--- src/rtl/paraleloserie_com_pkg.sv ---
// Shared symbols and state type for the PCIe parallel/serial COM-IDL path.
package paraleloserie_com_pkg;

    localparam int WIDTH = 8;

    localparam logic [WIDTH-1:0] COM = 8'hBC;
    localparam logic [WIDTH-1:0] IDL = 8'h7C;

    typedef enum logic {
        SYNC   = 1'b0,
        ACTIVE = 1'b1
    } ps_state_e;

endpackage

--- src/rtl/paraleloserie_com_if.sv ---
// Byte handshake plus serial line and status flags of the transmitter.
interface paraleloserie_com_if;

    logic [paraleloserie_com_pkg::WIDTH-1:0] data_in;
    logic                                    valid_in;
    logic                                    ready;
    logic                                    out;
    logic                                    valido;
    logic                                    active;

    modport master (
        output data_in, valid_in,
        input  ready, out, valido, active
    );

    modport slave (
        input  data_in, valid_in,
        output ready, out, valido, active
    );

endinterface

--- src/rtl/ps_shift8.sv ---
// Byte load/shift register with its bit counter; boundary marks the last bit of a byte.
module ps_shift8
    import paraleloserie_com_pkg::*;
(
    input  logic             clk32f,
    input  logic             reset,
    input  logic [WIDTH-1:0] load_byte,
    output logic             msb,
    output logic             boundary
);

    logic [WIDTH-1:0] shift_q, shift_d;
    logic [2:0]       bitcnt_q, bitcnt_d;

    assign boundary = (bitcnt_q == 3'd7);
    assign msb      = shift_q[WIDTH-1];

    always_comb begin
        // NOTE: every output of a combinational block gets a default first, so no path can infer a latch.
        shift_d  = {shift_q[WIDTH-2:0], 1'b0};
        bitcnt_d = bitcnt_q + 3'd1;
        if (boundary) begin
            shift_d = load_byte;
        end
    end

    // NOTE: state flops use non-blocking assignments so all registers update from pre-edge values.
    always_ff @(posedge clk32f or posedge reset) begin
        if (reset) begin
            shift_q  <= COM;
            bitcnt_q <= '0;
        end else begin
            shift_q  <= shift_d;
            bitcnt_q <= bitcnt_d;
        end
    end

endmodule

--- src/rtl/paraleloserie_com.sv ---
// Parallel-to-serial transmitter: COM training burst, then data with IDL fill and periodic COM.
module paraleloserie_com
    import paraleloserie_com_pkg::*;
#(
    parameter int MIN_COM    = 4,
    parameter int COM_PERIOD = 16
) (
    input  logic                clk32f,
    input  logic                reset,
    paraleloserie_com_if.slave  bus
);

    localparam int              CSW       = $clog2(MIN_COM + 1);
    localparam logic [CSW-1:0]  CS_MAX    = CSW'(MIN_COM);
    localparam int              BCW       = (COM_PERIOD > 2) ? $clog2(COM_PERIOD) : 1;
    localparam logic [BCW-1:0]  BC_LAST   = BCW'(COM_PERIOD - 1);
    localparam bit              INSERT_EN = (COM_PERIOD != 0);

    ps_state_e        state_q, state_d;
    logic [CSW-1:0]   com_sent_q, com_sent_d;
    logic [BCW-1:0]   byte_cnt_q, byte_cnt_d;
    logic             valido_q, valido_d;

    logic             boundary;
    logic             msb;
    logic [WIDTH-1:0] load_byte;
    logic             enter_active;
    logic             com_insert;

    ps_shift8 u_shift (
        .clk32f    (clk32f),
        .reset     (reset),
        .load_byte (load_byte),
        .msb       (msb),
        .boundary  (boundary)
    );

    // The boundary that completes the burst already behaves as an ACTIVE slot.
    assign enter_active = (state_q == ACTIVE) || (com_sent_q == CS_MAX);
    assign com_insert   = INSERT_EN && enter_active && (byte_cnt_q == BC_LAST);

    assign bus.ready  = boundary && enter_active && !com_insert;
    assign bus.out    = msb;
    assign bus.valido = valido_q;
    assign bus.active = (state_q == ACTIVE);

    always_comb begin
        state_d    = state_q;
        com_sent_d = com_sent_q;
        byte_cnt_d = byte_cnt_q;
        valido_d   = valido_q;
        load_byte  = COM;
        if (boundary) begin
            if (!enter_active) begin
                com_sent_d = com_sent_q + CSW'(1);
                valido_d   = 1'b0;
            end else begin
                state_d = ACTIVE;
                if (com_insert) begin
                    byte_cnt_d = '0;
                    valido_d   = 1'b0;
                end else if (bus.valid_in && bus.ready) begin
                    load_byte  = bus.data_in;
                    byte_cnt_d = byte_cnt_q + BCW'(1);
                    valido_d   = 1'b1;
                end else begin
                    load_byte  = IDL;
                    byte_cnt_d = byte_cnt_q + BCW'(1);
                    valido_d   = 1'b0;
                end
            end
        end
    end

    always_ff @(posedge clk32f or posedge reset) begin
        if (reset) begin
            state_q    <= SYNC;
            com_sent_q <= CSW'(1);
            byte_cnt_q <= '0;
            valido_q   <= 1'b0;
        end else begin
            state_q    <= state_d;
            com_sent_q <= com_sent_d;
            byte_cnt_q <= byte_cnt_d;
            valido_q   <= valido_d;
        end
    end

endmodule
--- src/flat_wrapper.sv ---
// flat-port wrapper written by rule: the top's interface ports become plain ports
module paraleloserie_com_flat import paraleloserie_com_pkg::*;
#(
    parameter int MIN_COM    = 4,
    parameter int COM_PERIOD = 16
)
  (clk32f, reset, bus_data_in, bus_valid_in, bus_ready, bus_out, bus_valido, bus_active);
  paraleloserie_com_if bus_i ();
  input  logic clk32f;
  input  logic reset;
  input wire logic [$bits(bus_i.data_in)-1:0] bus_data_in;
  input wire logic [$bits(bus_i.valid_in)-1:0] bus_valid_in;
  output wire logic [$bits(bus_i.ready)-1:0] bus_ready;
  output wire logic [$bits(bus_i.out)-1:0] bus_out;
  output wire logic [$bits(bus_i.valido)-1:0] bus_valido;
  output wire logic [$bits(bus_i.active)-1:0] bus_active;
  assign bus_i.data_in = bus_data_in;
  assign bus_i.valid_in = bus_valid_in;
  assign bus_ready = bus_i.ready;
  assign bus_out = bus_i.out;
  assign bus_valido = bus_i.valido;
  assign bus_active = bus_i.active;
  paraleloserie_com #(.MIN_COM(MIN_COM), .COM_PERIOD(COM_PERIOD)) u_core (.clk32f(clk32f), .reset(reset), .bus(bus_i));
endmodule
--- config.mk ---
export PLATFORM = ihp-sg13g2
export DESIGN_NAME = paraleloserie_com_flat
export DESIGN_NICKNAME = d
export VERILOG_FILES = /design/src/rtl/paraleloserie_com_pkg.sv /design/src/rtl/paraleloserie_com_if.sv /design/src/rtl/ps_shift8.sv /design/src/rtl/paraleloserie_com.sv /design/src/flat_wrapper.sv
export SDC_FILE = /design/constraint.sdc
export NUM_CORES = 1
export LEC_CHECK = 0
export ABC_AREA = 0
export BUFFER_PORTS_ARGS = -buffer_cell sg13g2_buf_4
export CAP_MARGIN = 20
export CORE_AREA = 18 18 81 84
export CTS_CLUSTER_SIZE = 4
export DETAILED_ROUTE_END_ITERATION = 12
export DIE_AREA = 0 0 99 102
export SLEW_MARGIN = 20
export SYNTH_ARGS = -nofsm -noshare
export SYNTH_HDL_FRONTEND = slang
export SYNTH_HIERARCHICAL = 1
export SYNTH_SLANG_ARGS = --single-unit
--- constraint.sdc ---
create_clock -name clk32f -period 2.45 [get_ports clk32f]
set_input_delay 0.245 -clock clk32f [delete_from_list [all_inputs] [get_ports clk32f]]
set_output_delay 0.245 -clock clk32f [all_outputs]
set_load 0.02 [all_outputs]
Yosys cells after proc, flatten, opt, wreduce, memory -nomap -nowiden
Cells that the tools add are included.
W data, S select, Z words.

cells by class
  add/subtract/negate cells = 3
  eq/ne operators = 3
  muxes and demuxes = 8
  bitwise operators = 1
  reductions and logical operators = 8

operator list
  kind                   count
  $mux W8                4
  $add A3 B1 Y3 const B  2
  $eq A3 B3 Y1 const B   2
  $add A4 B1 Y4 const B  1
  $eq A4 B4 Y1 const B   1
  $logic_and A1 B1 Y1    4
  $mux W4                1
  $reduce_and A2 Y1      2
  $mux W1                3
  $logic_not A1 Y1       1
  $logic_or A1 B1 Y1     1
  $not A1 Y1             1

word-level totals
  register bits after elaboration = 20
  input bits = 11
  output and inout port bits = 4
  logic and storage cells = 29

Depth between registers and ports, before layout
Gate-level depths: netlist of the first run.

  depth after elaboration = 10
  gate-level depth with buffers = 8
  mapped depth without buffers = 7

Hierarchy
Netlist of the first run, hierarchy kept.

by module, submodules not included
  module             times used  cells an instance  area each (µm²)  seq. area each (µm²)
  paraleloserie_com  1           50                 851.0            440.9
  ps_shift8          1           34                 802.0            538.9

Worst setup path before layout of the first run
No wires, ideal clock.

  path kind = register -> register
  start point = register u_core.u_shift.bitcnt_q[1]
  end point = register u_core.u_shift.shift_q[7]
  setup time = 0.123 ns
  arrival = 0.995 ns
  required time = 2.327 ns
  setup slack = 1.332 ns
  cell stages (with the launch flop) = 9
  path buffers = 1
  period minus slack after synthesis = 1.118 ns
  cell sequence = dfrbpq_1 -> nand3_1 -> buf_4 -> inv_8 -> inv_1 -> a221oi_1 -> nand2_1 -> and4_1 -> a21oi_1

on the way
  cells in the longest elaborated chain, start to end = 8

RTL lines
  what                               line                     RTL
  start, declared                    ps_shift8.sv:13          logic [2:0] bitcnt_q, bitcnt_d;
  start signal, assigned             ps_shift8.sv:34          bitcnt_q <= bitcnt_d;
  $eq A3 B3 Y1                       ps_shift8.sv:15          assign boundary = (bitcnt_q == 3'd7);
  via u_core.boundary                paraleloserie_com.sv:24  logic boundary;
  $logic_and A1 B1 Y1 (2 in series)  paraleloserie_com.sv:42  assign bus.ready = boundary && enter_active && !com_insert;
  via bus_ready                      flat_wrapper.sv:13       output wire logic [$bits(bus_i.ready)-1:0] bus_ready;
  $logic_and A1 B1 Y1                paraleloserie_com.sv:62  end else if (bus.valid_in && bus.ready) begin
  $mux W8                            paraleloserie_com.sv:62
  $mux W8                            paraleloserie_com.sv:59  if (com_insert) begin
  $mux W8                            paraleloserie_com.sv:54  if (!enter_active) begin
  via u_core.load_byte[7]            paraleloserie_com.sv:26  logic [WIDTH-1:0] load_byte;
  $mux W8                            ps_shift8.sv:22          if (boundary) begin
  end signal, assigned               ps_shift8.sv:33          shift_q <= shift_d;
  end, declared                      ps_shift8.sv:12          logic [WIDTH-1:0] shift_q, shift_d;

The timed path passes the listed nets, and every way through them passes these cells.
A chain may end at the register's enable or synchronous reset.

Worst setup path after layout of the first run
  start point = register u_core.u_shift.bitcnt_q[0]
  end point = output bus_ready

on the way
  cells in the longest elaborated chain, start to end = 3

RTL lines
  what                               line
  $eq A3 B3 Y1                       ps_shift8.sv:15
  via u_core.boundary                paraleloserie_com.sv:24
  $logic_and A1 B1 Y1 (2 in series)  paraleloserie_com.sv:42
  end, declared                      flat_wrapper.sv:13

The timed path passes the listed nets, and every way through them passes these cells.

==> metrics, run 1 <==
status=finished, final reports clean; Hold Vio Cnt, Final=0; DRC violation count after routing=0; main combinational cell family by area after synthesis=simple AND/OR/NAND/NOR gates; XOR/XNOR share of the synthesized area=~7.0%; crit path cell chain=nand3_1 -> inv_8 -> buf_1 -> inv_1 -> a221oi_1 -> buf_4; DIE HEIGHT=102 um; Critical Path RT=around 2.2 ns; Area Overhead vs Synth=14.6%; Crit Path Class=reg -> out; Metal3 WL=~1.1 mm; max frequency=585 MHz; Hold Path Class=in -> reg; period utilisation layout=between 60 and 70%; Tmin final=about 1.7 ns; Post-CTS Setup Inserts=0; reg2reg path depth=8; Worst-path clk slew=around 0.060 ns; pins over their fanout limit=0; H-tree depth=2; Metal4 WL=roughly 17 um; total chip power=about 0.56 mW; Max transition margin=82.0%; biggest cell delay along the critical path=~0.38 ns; CTS tree=built; proportion of layout cells with a drive suffix above 1=approximately a fifth; critical path endpoint=bus_ready; Synth area leader=dfrbpq_1; Tapcells=0; Clk Latency, worst-skew pair=approximately 0.20 ns; post-CTS sizing=0; max cap viols=0; RSZ-0062 raised after global routing=false; routed wire length=2.50 mm; Iteration-0 DRC Markers=28; leak pwr=between 100 and 150 nW; Die Area=a little over 10,000 um2; synthesized cell area=roughly 1700 um2; pin slew with the least headroom to its limit=about 0.45 ns; GPL Wtd Cong=about 0.45; Hold-fix buffers, CTS=0; Peak VDD IR=between 900 and 1000 uV; synth warn=5; Slew Limit Fails=0; top area cells in the synthesized netlist=dfrbpq_1 59%, mux2_1 5.5%, xor2_1 5.3%; port buffer count=14; Synth top area share=around 59%; Filler cells=238; CP Capture Type=output port; drt first pass iters=4; final setup TNS=0 ns; WL/cell=between 20 and 25 um; syn nets=95; PD cells=between 200 and 300 nW/um2; layout net count=117; Vias=between 500 and 600; wire length on Metal2=between 1 and 1.5 mm; cell count after synthesis=84; final setup fails=0; r2r endpoint=u_core/u_shift/shift_q[2]$_DFF_PP1_; commonest non-fill, non-tap cell in the layout=dfrbpq_1; Num Clock Sinks=20; Crit-path slowest cell=nand3_1; most frequent cells in the layout=20 x dfrbpq_1, 14 x buf_4, 11 x inv_1; # IOs=15; initial antenna violation count=0; Clock Path Buffers=2; largest net degree at the start of global routing=8; average cell area after synthesis=around 20 um2; Site Rows=17; FF+latch count, synth=20; vias per std cell=between 5 and 6; grt total ovfl=0; Initial Util=41.2%; mux contribution to synthesized area=between 5 and 6%; CTS Buf Count=5; diode count=0; Crit Path Max Fanout=6; post-synthesis simple-gate area fraction=around 14%; CTS Root Cell=buf_2; crit path from=u_core/u_shift/bitcnt_q[0]$_DFF_PP0_; skew final=around 0.004 ns; Die X=99 um; Core ar.=about 4000 um2; GRT Resource Usage Total=~4.0%; Post-DP HPWL=~1.9 mm; Seq/Total Area, Yosys=roughly three fifths; vias in the first global route=644; Yosys cell types=22; RR Startpoint=u_core/u_shift/bitcnt_q[0]$_DFF_PP0_; crit path launch type=flop; post-synthesis compound-gate area fraction=under 10%; antenna-violating nets left=0; crit path DAT=~1.5 ns; global-route wire length before repair=4.05 mm; r2r setup slk=slightly above 0.8 ns
-- critical path: cells and delay by family (launching register included) --
kind	cells	cell delay (ns)
flip-flops	1	0.25
buffers and inverters	4	0.48
AO/OA/AOI/OAI	1	0.17
AND/OR/NAND/NOR	1	0.38
-- registers in the layout (all words and copies together) (netlist names) --
name                     count
u_core/u_shift/bitcnt_q      3
u_core/bus.valido            1
u_core/com_sent_q            3
u_core/u_shift/shift_q       8
u_core/byte_cnt_q            4
u_core/bus.active            1
-- through the flow --
stage	hold WS [ns]	util, %	instances	worst slack, ns	cell area [um2]
6_report	0.256	47.2	104	0.741	1890
5_1_grt	0.232	47.2	104	0.564	1890
3_5_place_dp	0.257	46.1	99	0.819	1850
3_3_place_gp	0.252	46.1	99	0.907	1850
4_1_cts	0.247	47.2	104	0.699	1890
2_1_floorplan	0.234	-	84	1.33	1650
-- report_power, final --
| part | total, mW | switching (mW) | internal, mW |
|---|---|---|---|
| Clock | 0.109 | 0.0679 | 0.0406 |
| Sequential | 0.430 | 0.00130 | 0.429 |
| Combinational | 0.0216 | 0.00834 | 0.0132 |
| Total | 0.560 | 0.0775 | 0.482 |
-- worst min-delay path by stage --
stage | from | endpoint | slack (ns) | cells after the start
after detailed placement | u_core/u_shift/shift_q[6]$_DFF_PP0_ | u_core/u_shift/shift_q[7]$_DFF_PP1_ | 0.26 | 1
after global placement | u_core/u_shift/shift_q[1]$_DFF_PP0_ | u_core/u_shift/shift_q[2]$_DFF_PP1_ | 0.25 | 1
after CTS | bus_data_in[0] | u_core/u_shift/shift_q[0]$_DFF_PP0_ | 0.25 | 3
after global routing | bus_data_in[0] | u_core/u_shift/shift_q[0]$_DFF_PP0_ | 0.23 | 3
final | bus_data_in[0] | u_core/u_shift/shift_q[0]$_DFF_PP0_ | 0.26 | 3
after floorplan | u_core/u_shift/shift_q[6]$_DFF_PP0_ | u_core/u_shift/shift_q[7]$_DFF_PP1_ | 0.23 | 1
-- cells in the mapped netlist --
cell	n
nand2_1	5
nand2b_1	6
and3_1	1
buf_4	2
a221oi_1	2
dfrbpq_1	20
o21ai_1	1
nand3b_1	1
xor2_1	6
nor2_1	1
nor2b_1	1
and2_1	4
inv_1	11
mux2_1	5
and4_1	2
a21o_1	1
inv_8	1
xnor2_1	2
nand3_1	2
nor3_1	1
nand4_1	1
a21oi_1	8
-- per-layer routing --
layer,track usage [%],vias to the layer above,share of wire [%]
Metal1,-,331,-
Metal2,10.4,252,56
Metal3,5.83,6,43
Metal4,0,0,0.68
Metal5,0,-,0
-- final cells by class --
type	count	area [um2]	area share [%]
Clock buffer	5	45.4	2.39
Timing Repair Buffer	17	225	11.9
Multi-Input combinational cell	50	566	29.9
Inverter	12	78.0	4.12
Sequential cell	20	980	51.7
-- kinds of logic after synthesis --
family          Yosys count
simple gates             25
flops                    20
buf+inv                  14
compound gates           12
xor+xnor                  8
mux                       5
Note: power is estimated with default switching activity, not from simulation.
==> inputs of run 2 (changes only) <==
==> constraint.sdc (replaced) <==
create_clock -name clk32f -period 1.7 [get_ports clk32f]
set_input_delay 0.17 -clock clk32f [delete_from_list [all_inputs] [get_ports clk32f]]
set_output_delay 0.17 -clock clk32f [all_outputs]
set_load 0.02 [all_outputs]
==> metrics, run 2 (synthesis gave the netlist of run 1 again) <==
grt total ovfl=0; final setup TNS=0 ns; PD cells=between 400 and 500 nW/um2; GRT Resource Usage Total=~3.5%; biggest regs=u_core/u_shift/shift_q (8), u_core/byte_cnt_q (4); largest register by flop count=u_core/u_shift/shift_q; antenna-violating nets left=0; max cap viols=0; proportion of layout cells with a drive suffix above 1=18.7%; GR Util Metal2=under 10%; Slew Limit Fails=0; Max transition margin=88.0%; Tapcells=0; CTS tree=built; Crit Path Class=reg -> out; utilization after layout=between 40 and 50%; gr busiest metal=Metal2; Placed Area=about 1900 um2; Metal4 WL=0 um; crit path from=u_core/u_shift/bitcnt_q[1]$_DFF_PP0_; vias per std cell=5.55; max frequency=approximately 670 MHz; DIE HEIGHT=around 100 um; grt Metal3 use=under 10%; non-filler cells, final=107; pins over their fanout limit=0; crit path DAT=between 1 and 1.5 ns; max reg flops=8; Hold WS=0.188 ns; commonest non-fill, non-tap cell in the layout=dfrbpq_1; port buffer count=14; Die Area=10,100 um2; RR Startpoint=u_core/u_shift/bitcnt_q[1]$_DFF_PP0_; layout net count=120; diode count=0; H-tree depth=2; drt first pass iters=4; Die X=just under 100 um; Initial Util=slightly above 40%; Num Clock Sinks=20; status=finished, final reports clean; CP Capture Type=output port; Crit-path slowest cell=nand3_1; pin slew with the least headroom to its limit=roughly 0.3 ns; CTS Root Cell=buf_2; Peak VDD IR=between 5000 and 6000 uV; Crit Path Max Fanout=5; period utilisation layout=between 80% and 90%; Post-CTS Setup Inserts=0; Hold Path Class=in -> reg; Site Rows=17; Post-Place Cells=102; largest net degree at the start of global routing=8; Filler cells=247; Clock Path Buffers=2; global-route wire length before repair=roughly 3.6 mm; wire length on Metal2=about 1.2 mm; WHS Endpoint=u_core/u_shift/shift_q[0]$_DFF_PP0_; Post-DP HPWL=about 1.7 mm; initial antenna violation count=0; final setup fails=0; Hold Vio Cnt, Final=0; CTS Buf Count=5; r2r setup slk=between 0.3 and 0.4 ns; GPL Wtd Cong=0.454; worst hold stages=3; reg2reg path depth=8; vias in the first global route=approximately 640; sequential cell area=about 980 um2; design area=about 1900 um2; Metal4 usage=0%; Core ar.=approximately 4000 um2; Hold-fix buffers, CTS=0; Vias=just under 600; crit path launch type=flop; DRC violation count after routing=0; skew final=between 0.002 and 0.003 ns; min-delay src=bus_data_in[0]; WL/cell=~21 um; Area Overhead vs Synth=15.9%; Metal3 WL=around 1 mm; crit-path leading delay family=buffers and inverters; Worst-path clk slew=~0.05 ns; routed wire length=around 2.2 mm; Tmin final=between 1 and 1.5 ns; biggest cell delay along the critical path=0.29 ns; # IOs=15; Clk Latency, worst-skew pair=between 0.15 and 0.2 ns; leak pwr=139 nW; crit path cell chain=nand3_1 -> inv_8 -> buf_1 -> inv_1 -> a221oi_1 -> buf_4; area occupied by multi-input gates=around 570 um2; r2r endpoint=u_core/u_shift/shift_q[7]$_DFF_PP1_; post-CTS sizing=0; RSZ-0062 raised after global routing=false; most frequent cells in the layout=20 x dfrbpq_1, 14 x buf_4, 11 x inv_1; Critical Path RT=approximately 1.5 ns; Iteration-0 DRC Markers=23; Buf/Inv on CP=4
==> run 2: cell types whose count changed in the layout (fill, tap and decap cells not counted), sizes merged <==
cell,before,now
buf,22,25
==> run 2: cell type report <==
type                       instances  share of cell area [%]
sequential                        20                    51.1
inverter                          12                    4.07
timing repair buffer              20                    12.9
multi-input combinational         50                    29.5
clock buffer                       5                    2.37
==> run 2: worst max path at each step <==
stage                                                     end  slack (ns)  depth (start not counted)
after CTS                                           bus_ready        0.19                          6
after global routing                                bus_ready        0.04                          6
final                                               bus_ready        0.20                          6
after global placement    u_core/u_shift/shift_q[7]$_DFF_PP1_        0.43                          8
after floorplan           u_core/u_shift/shift_q[7]$_DFF_PP1_        0.58                          8
after detailed placement  u_core/u_shift/shift_q[7]$_DFF_PP1_        0.38                          8
==> run 2: power by group <==
part / total, mW / switching [mW] / internal (mW)
Clock: 0.146 / 0.0879 / 0.0583
Sequential: 0.620 / 0.00157 / 0.618
Combinational: 0.0303 / 0.0113 / 0.0190
==> run 2: worst register-to-register path: cells and delay by family (launching register included) <==
| family | cells | stage delay, ns |
|---|---|---|
| flops | 1 | 0.24 |
| simple gates | 3 | 0.49 |
| compound gates | 2 | 0.22 |
| buf+inv | 3 | 0.27 |
==> run 2: metal layers <==
metal / vias up / share of wire, %
Metal1: 337 / -
Metal4: 0 / 0
Metal3: 0 / 46
Metal5: - / 0
Metal2: 257 / 54
==> run 2: stage by stage <==
stage               setup WS [ns]  power, mW
global placement            0.431      0.660
global route               0.0408      0.823
detailed placement          0.380      0.659
floorplan                   0.582      0.640
CTS                         0.191      0.803
finish                      0.205      0.797
==> inputs of run 3 (changes only) <==
--- a/config.mk
+++ b/config.mk
@@ -12,8 +12,8 @@
 export CTS_CLUSTER_SIZE = 4
 export DETAILED_ROUTE_END_ITERATION = 12
 export DIE_AREA = 0 0 99 102
+export PLACE_DENSITY = 0.71
 export SLEW_MARGIN = 20
 export SYNTH_ARGS = -nofsm -noshare
 export SYNTH_HDL_FRONTEND = slang
-export SYNTH_HIERARCHICAL = 1
 export SYNTH_SLANG_ARGS = --single-unit
==> metrics, run 3 <==
Hold Path Class=in -> reg; antenna-violating nets left=0; CTS tree=built; Area Overhead vs Synth=17.8%; leak pwr=roughly 150 nW; RSZ-0062 raised after global routing=false; top area cells in the synthesized netlist=dfrbpq_1 64%, nand2_1 5.3%, xnor2_1 4.8%; most frequent cells after synthesis=20 x dfrbpq_1, 11 x nand2_1, 7 x o21ai_1, 5 x inv_1, 5 x xnor2_1; Slew Limit Fails=0; cell count after synthesis=77; largest register by flop count=u_core.u_shift.shift_q; period utilisation layout=71.9%; synthesized cell area=1520 um2; max cap viols=0; Post-DP HPWL=between 1.5 and 2 mm; crit path cell chain=nand3b_1 -> a22oi_1 -> nor2b_1 -> buf_4; Crit Path Max Fanout=4; count leader, synth=dfrbpq_1; CP Capture Type=output port; largest net degree at the start of global routing=9; Vias=around 540; Crit-path slowest cell=dfrbpq_1; Peak VDD IR=2920 uV; crit path launch type=flop; CTS Buf Count=5; Tmin final=about 1.2 ns; Die X=about 99 um; DRC violation count after routing=0; final setup TNS=0 ns; Site Rows=17; WL/cell=~21 um; final setup fails=0; pre-CTS setup slack=roughly 0.63 ns; Core ar.=around 4000 um2; Initial Util=37.9%; proportion of layout cells with a drive suffix above 1=a little over a fifth; Num Clock Sinks=20; crit path DAT=roughly 1.1 ns; GRT Resource Usage Total=between 3 and 4%; diode count=0; initial antenna violation count=0; vias in the first global route=576; post-CTS sizing=0; H-tree depth=2; port buffer count=14; Clk Latency, worst-skew pair=0.18 ns; Synth top area share=roughly 64%; biggest regs=u_core.u_shift.shift_q (8), u_core.byte_cnt_q (4); drt first pass iters=4; worst hold stages=3; Tapcells=0; utilization after layout=between 40% and 50%; most frequent cells in the layout=20 x dfrbpq_1, 14 x buf_4, 11 x nand2_1; max reg flops=8; Die Area=10,100 um2; grt total ovfl=0; vias per std cell=approximately 5.5; Post-Place Cells=94; most common flop cell mapped by yosys=dfrbpq_1; syn nets=between 80 and 90; Post-CTS Setup Inserts=0; layout net count=about 110; Crit Path Class=reg -> out; Max transition margin=a little under 90%; commonest non-fill, non-tap cell in the layout=dfrbpq_1; area occupied by multi-input gates=about 500 um2; PD cells=roughly 450 nW/um2; Seq/Total Area, Yosys=between 60% and 70%; global-route wire length before repair=3.52 mm; biggest cell delay along the critical path=0.21 ns; reg2reg path depth=4; pins over their fanout limit=0; GPL Wtd Cong=0.452; DIE HEIGHT=slightly above 100 um; skew final=0.00439 ns; synth warn=1; FF+latch count, synth=20; Yosys cell types=20; pin slew with the least headroom to its limit=0.311 ns; non-filler cells, final=99; Hold-fix buffers, CTS=0; average cell area after synthesis=approximately 20 um2; sequential cell area=between 900 and 1000 um2; Hold Vio Cnt, Final=0; routed wire length=roughly 2.1 mm; slack of the critical path=between 0.4 and 0.5 ns; Filler cells=228; Worst-path clk slew=roughly 0.05 ns; Iteration-0 DRC Markers=34; Clock Path Buffers=2; max frequency=818 MHz; Synth area leader=dfrbpq_1; CTS Root Cell=buf_2; status=finished, final reports clean; # IOs=15; Critical Path RT=approximately 1.5 ns
## run 3: logic make-up (layout without fill, tap and decap cells)
family	count (synthesis)	count (layout)	synth area share (%)
simple gates	28	28	16.0
flops	20	20	64.4
compound gates	13	13	8.23
xor+xnor	9	9	8.59
buf+inv	7	29	2.74
## run 3: per-stage QoR
stage          power (mW)  hold WS (ns)  cell area [um2]
6_report            0.798         0.143             1790
5_1_grt             0.825         0.123             1790
4_1_cts             0.804         0.138             1790
3_5_place_dp        0.660         0.248             1750
3_3_place_gp        0.659         0.245             1750
2_1_floorplan       0.639         0.235             1520
## run 3: critical path: cells and delay by family, from the launching register on
family          cells  cell delay (ns)
simple gates        2             0.35
compound gates      1             0.18
flops               1             0.21
buf+inv             1             0.13
## run 3: path summary, 6_finish.rpt
kind,startpoint,endpoint,slack (ns)
setup / recovery,u_core.com_sent_q[0]$_DFFE_PP1P_,bus_ready,0.48
min in group asynchronous,reset,u_core.byte_cnt_q[1]$_DFFE_PP0P_,0.28
setup reg to reg,u_core.u_shift.bitcnt_q[0]$_DFF_PP0_,u_core.u_shift.shift_q[3]$_DFF_PP1_,0.61
hold reg to reg,u_core.u_shift.shift_q[6]$_DFF_PP0_,u_core.u_shift.shift_q[7]$_DFF_PP1_,0.25
max in group asynchronous,reset,u_core.u_shift.shift_q[5]$_DFF_PP1_,1.13
hold / removal,bus_data_in[0],u_core.u_shift.shift_q[0]$_DFF_PP0_,0.14
## run 3: area by class of cell
type | count | share of cell area [%]
clock buffer | 5 | 2.53
inverter | 5 | 1.52
multi-input combinational | 50 | 27.9
sequential | 20 | 54.7
timing repair buffer | 19 | 13.4
## run 3: where the power goes
part	total, mW	switching [mW]	internal, mW
Sequential	0.620	0.00184	0.618
Clock	0.147	0.0880	0.0583
Combinational	0.0311	0.0140	0.0170
Total	0.798	0.104	0.694
## run 3: per-layer routing
| layer | routed length (um) | track usage [%] |
|---|---|---|
| Metal2 | 1320 | 9.36 |
| Metal3 | 762 | 4.98 |
| Metal4 | 10 | 0 |
| Metal5 | 0 | 0 |
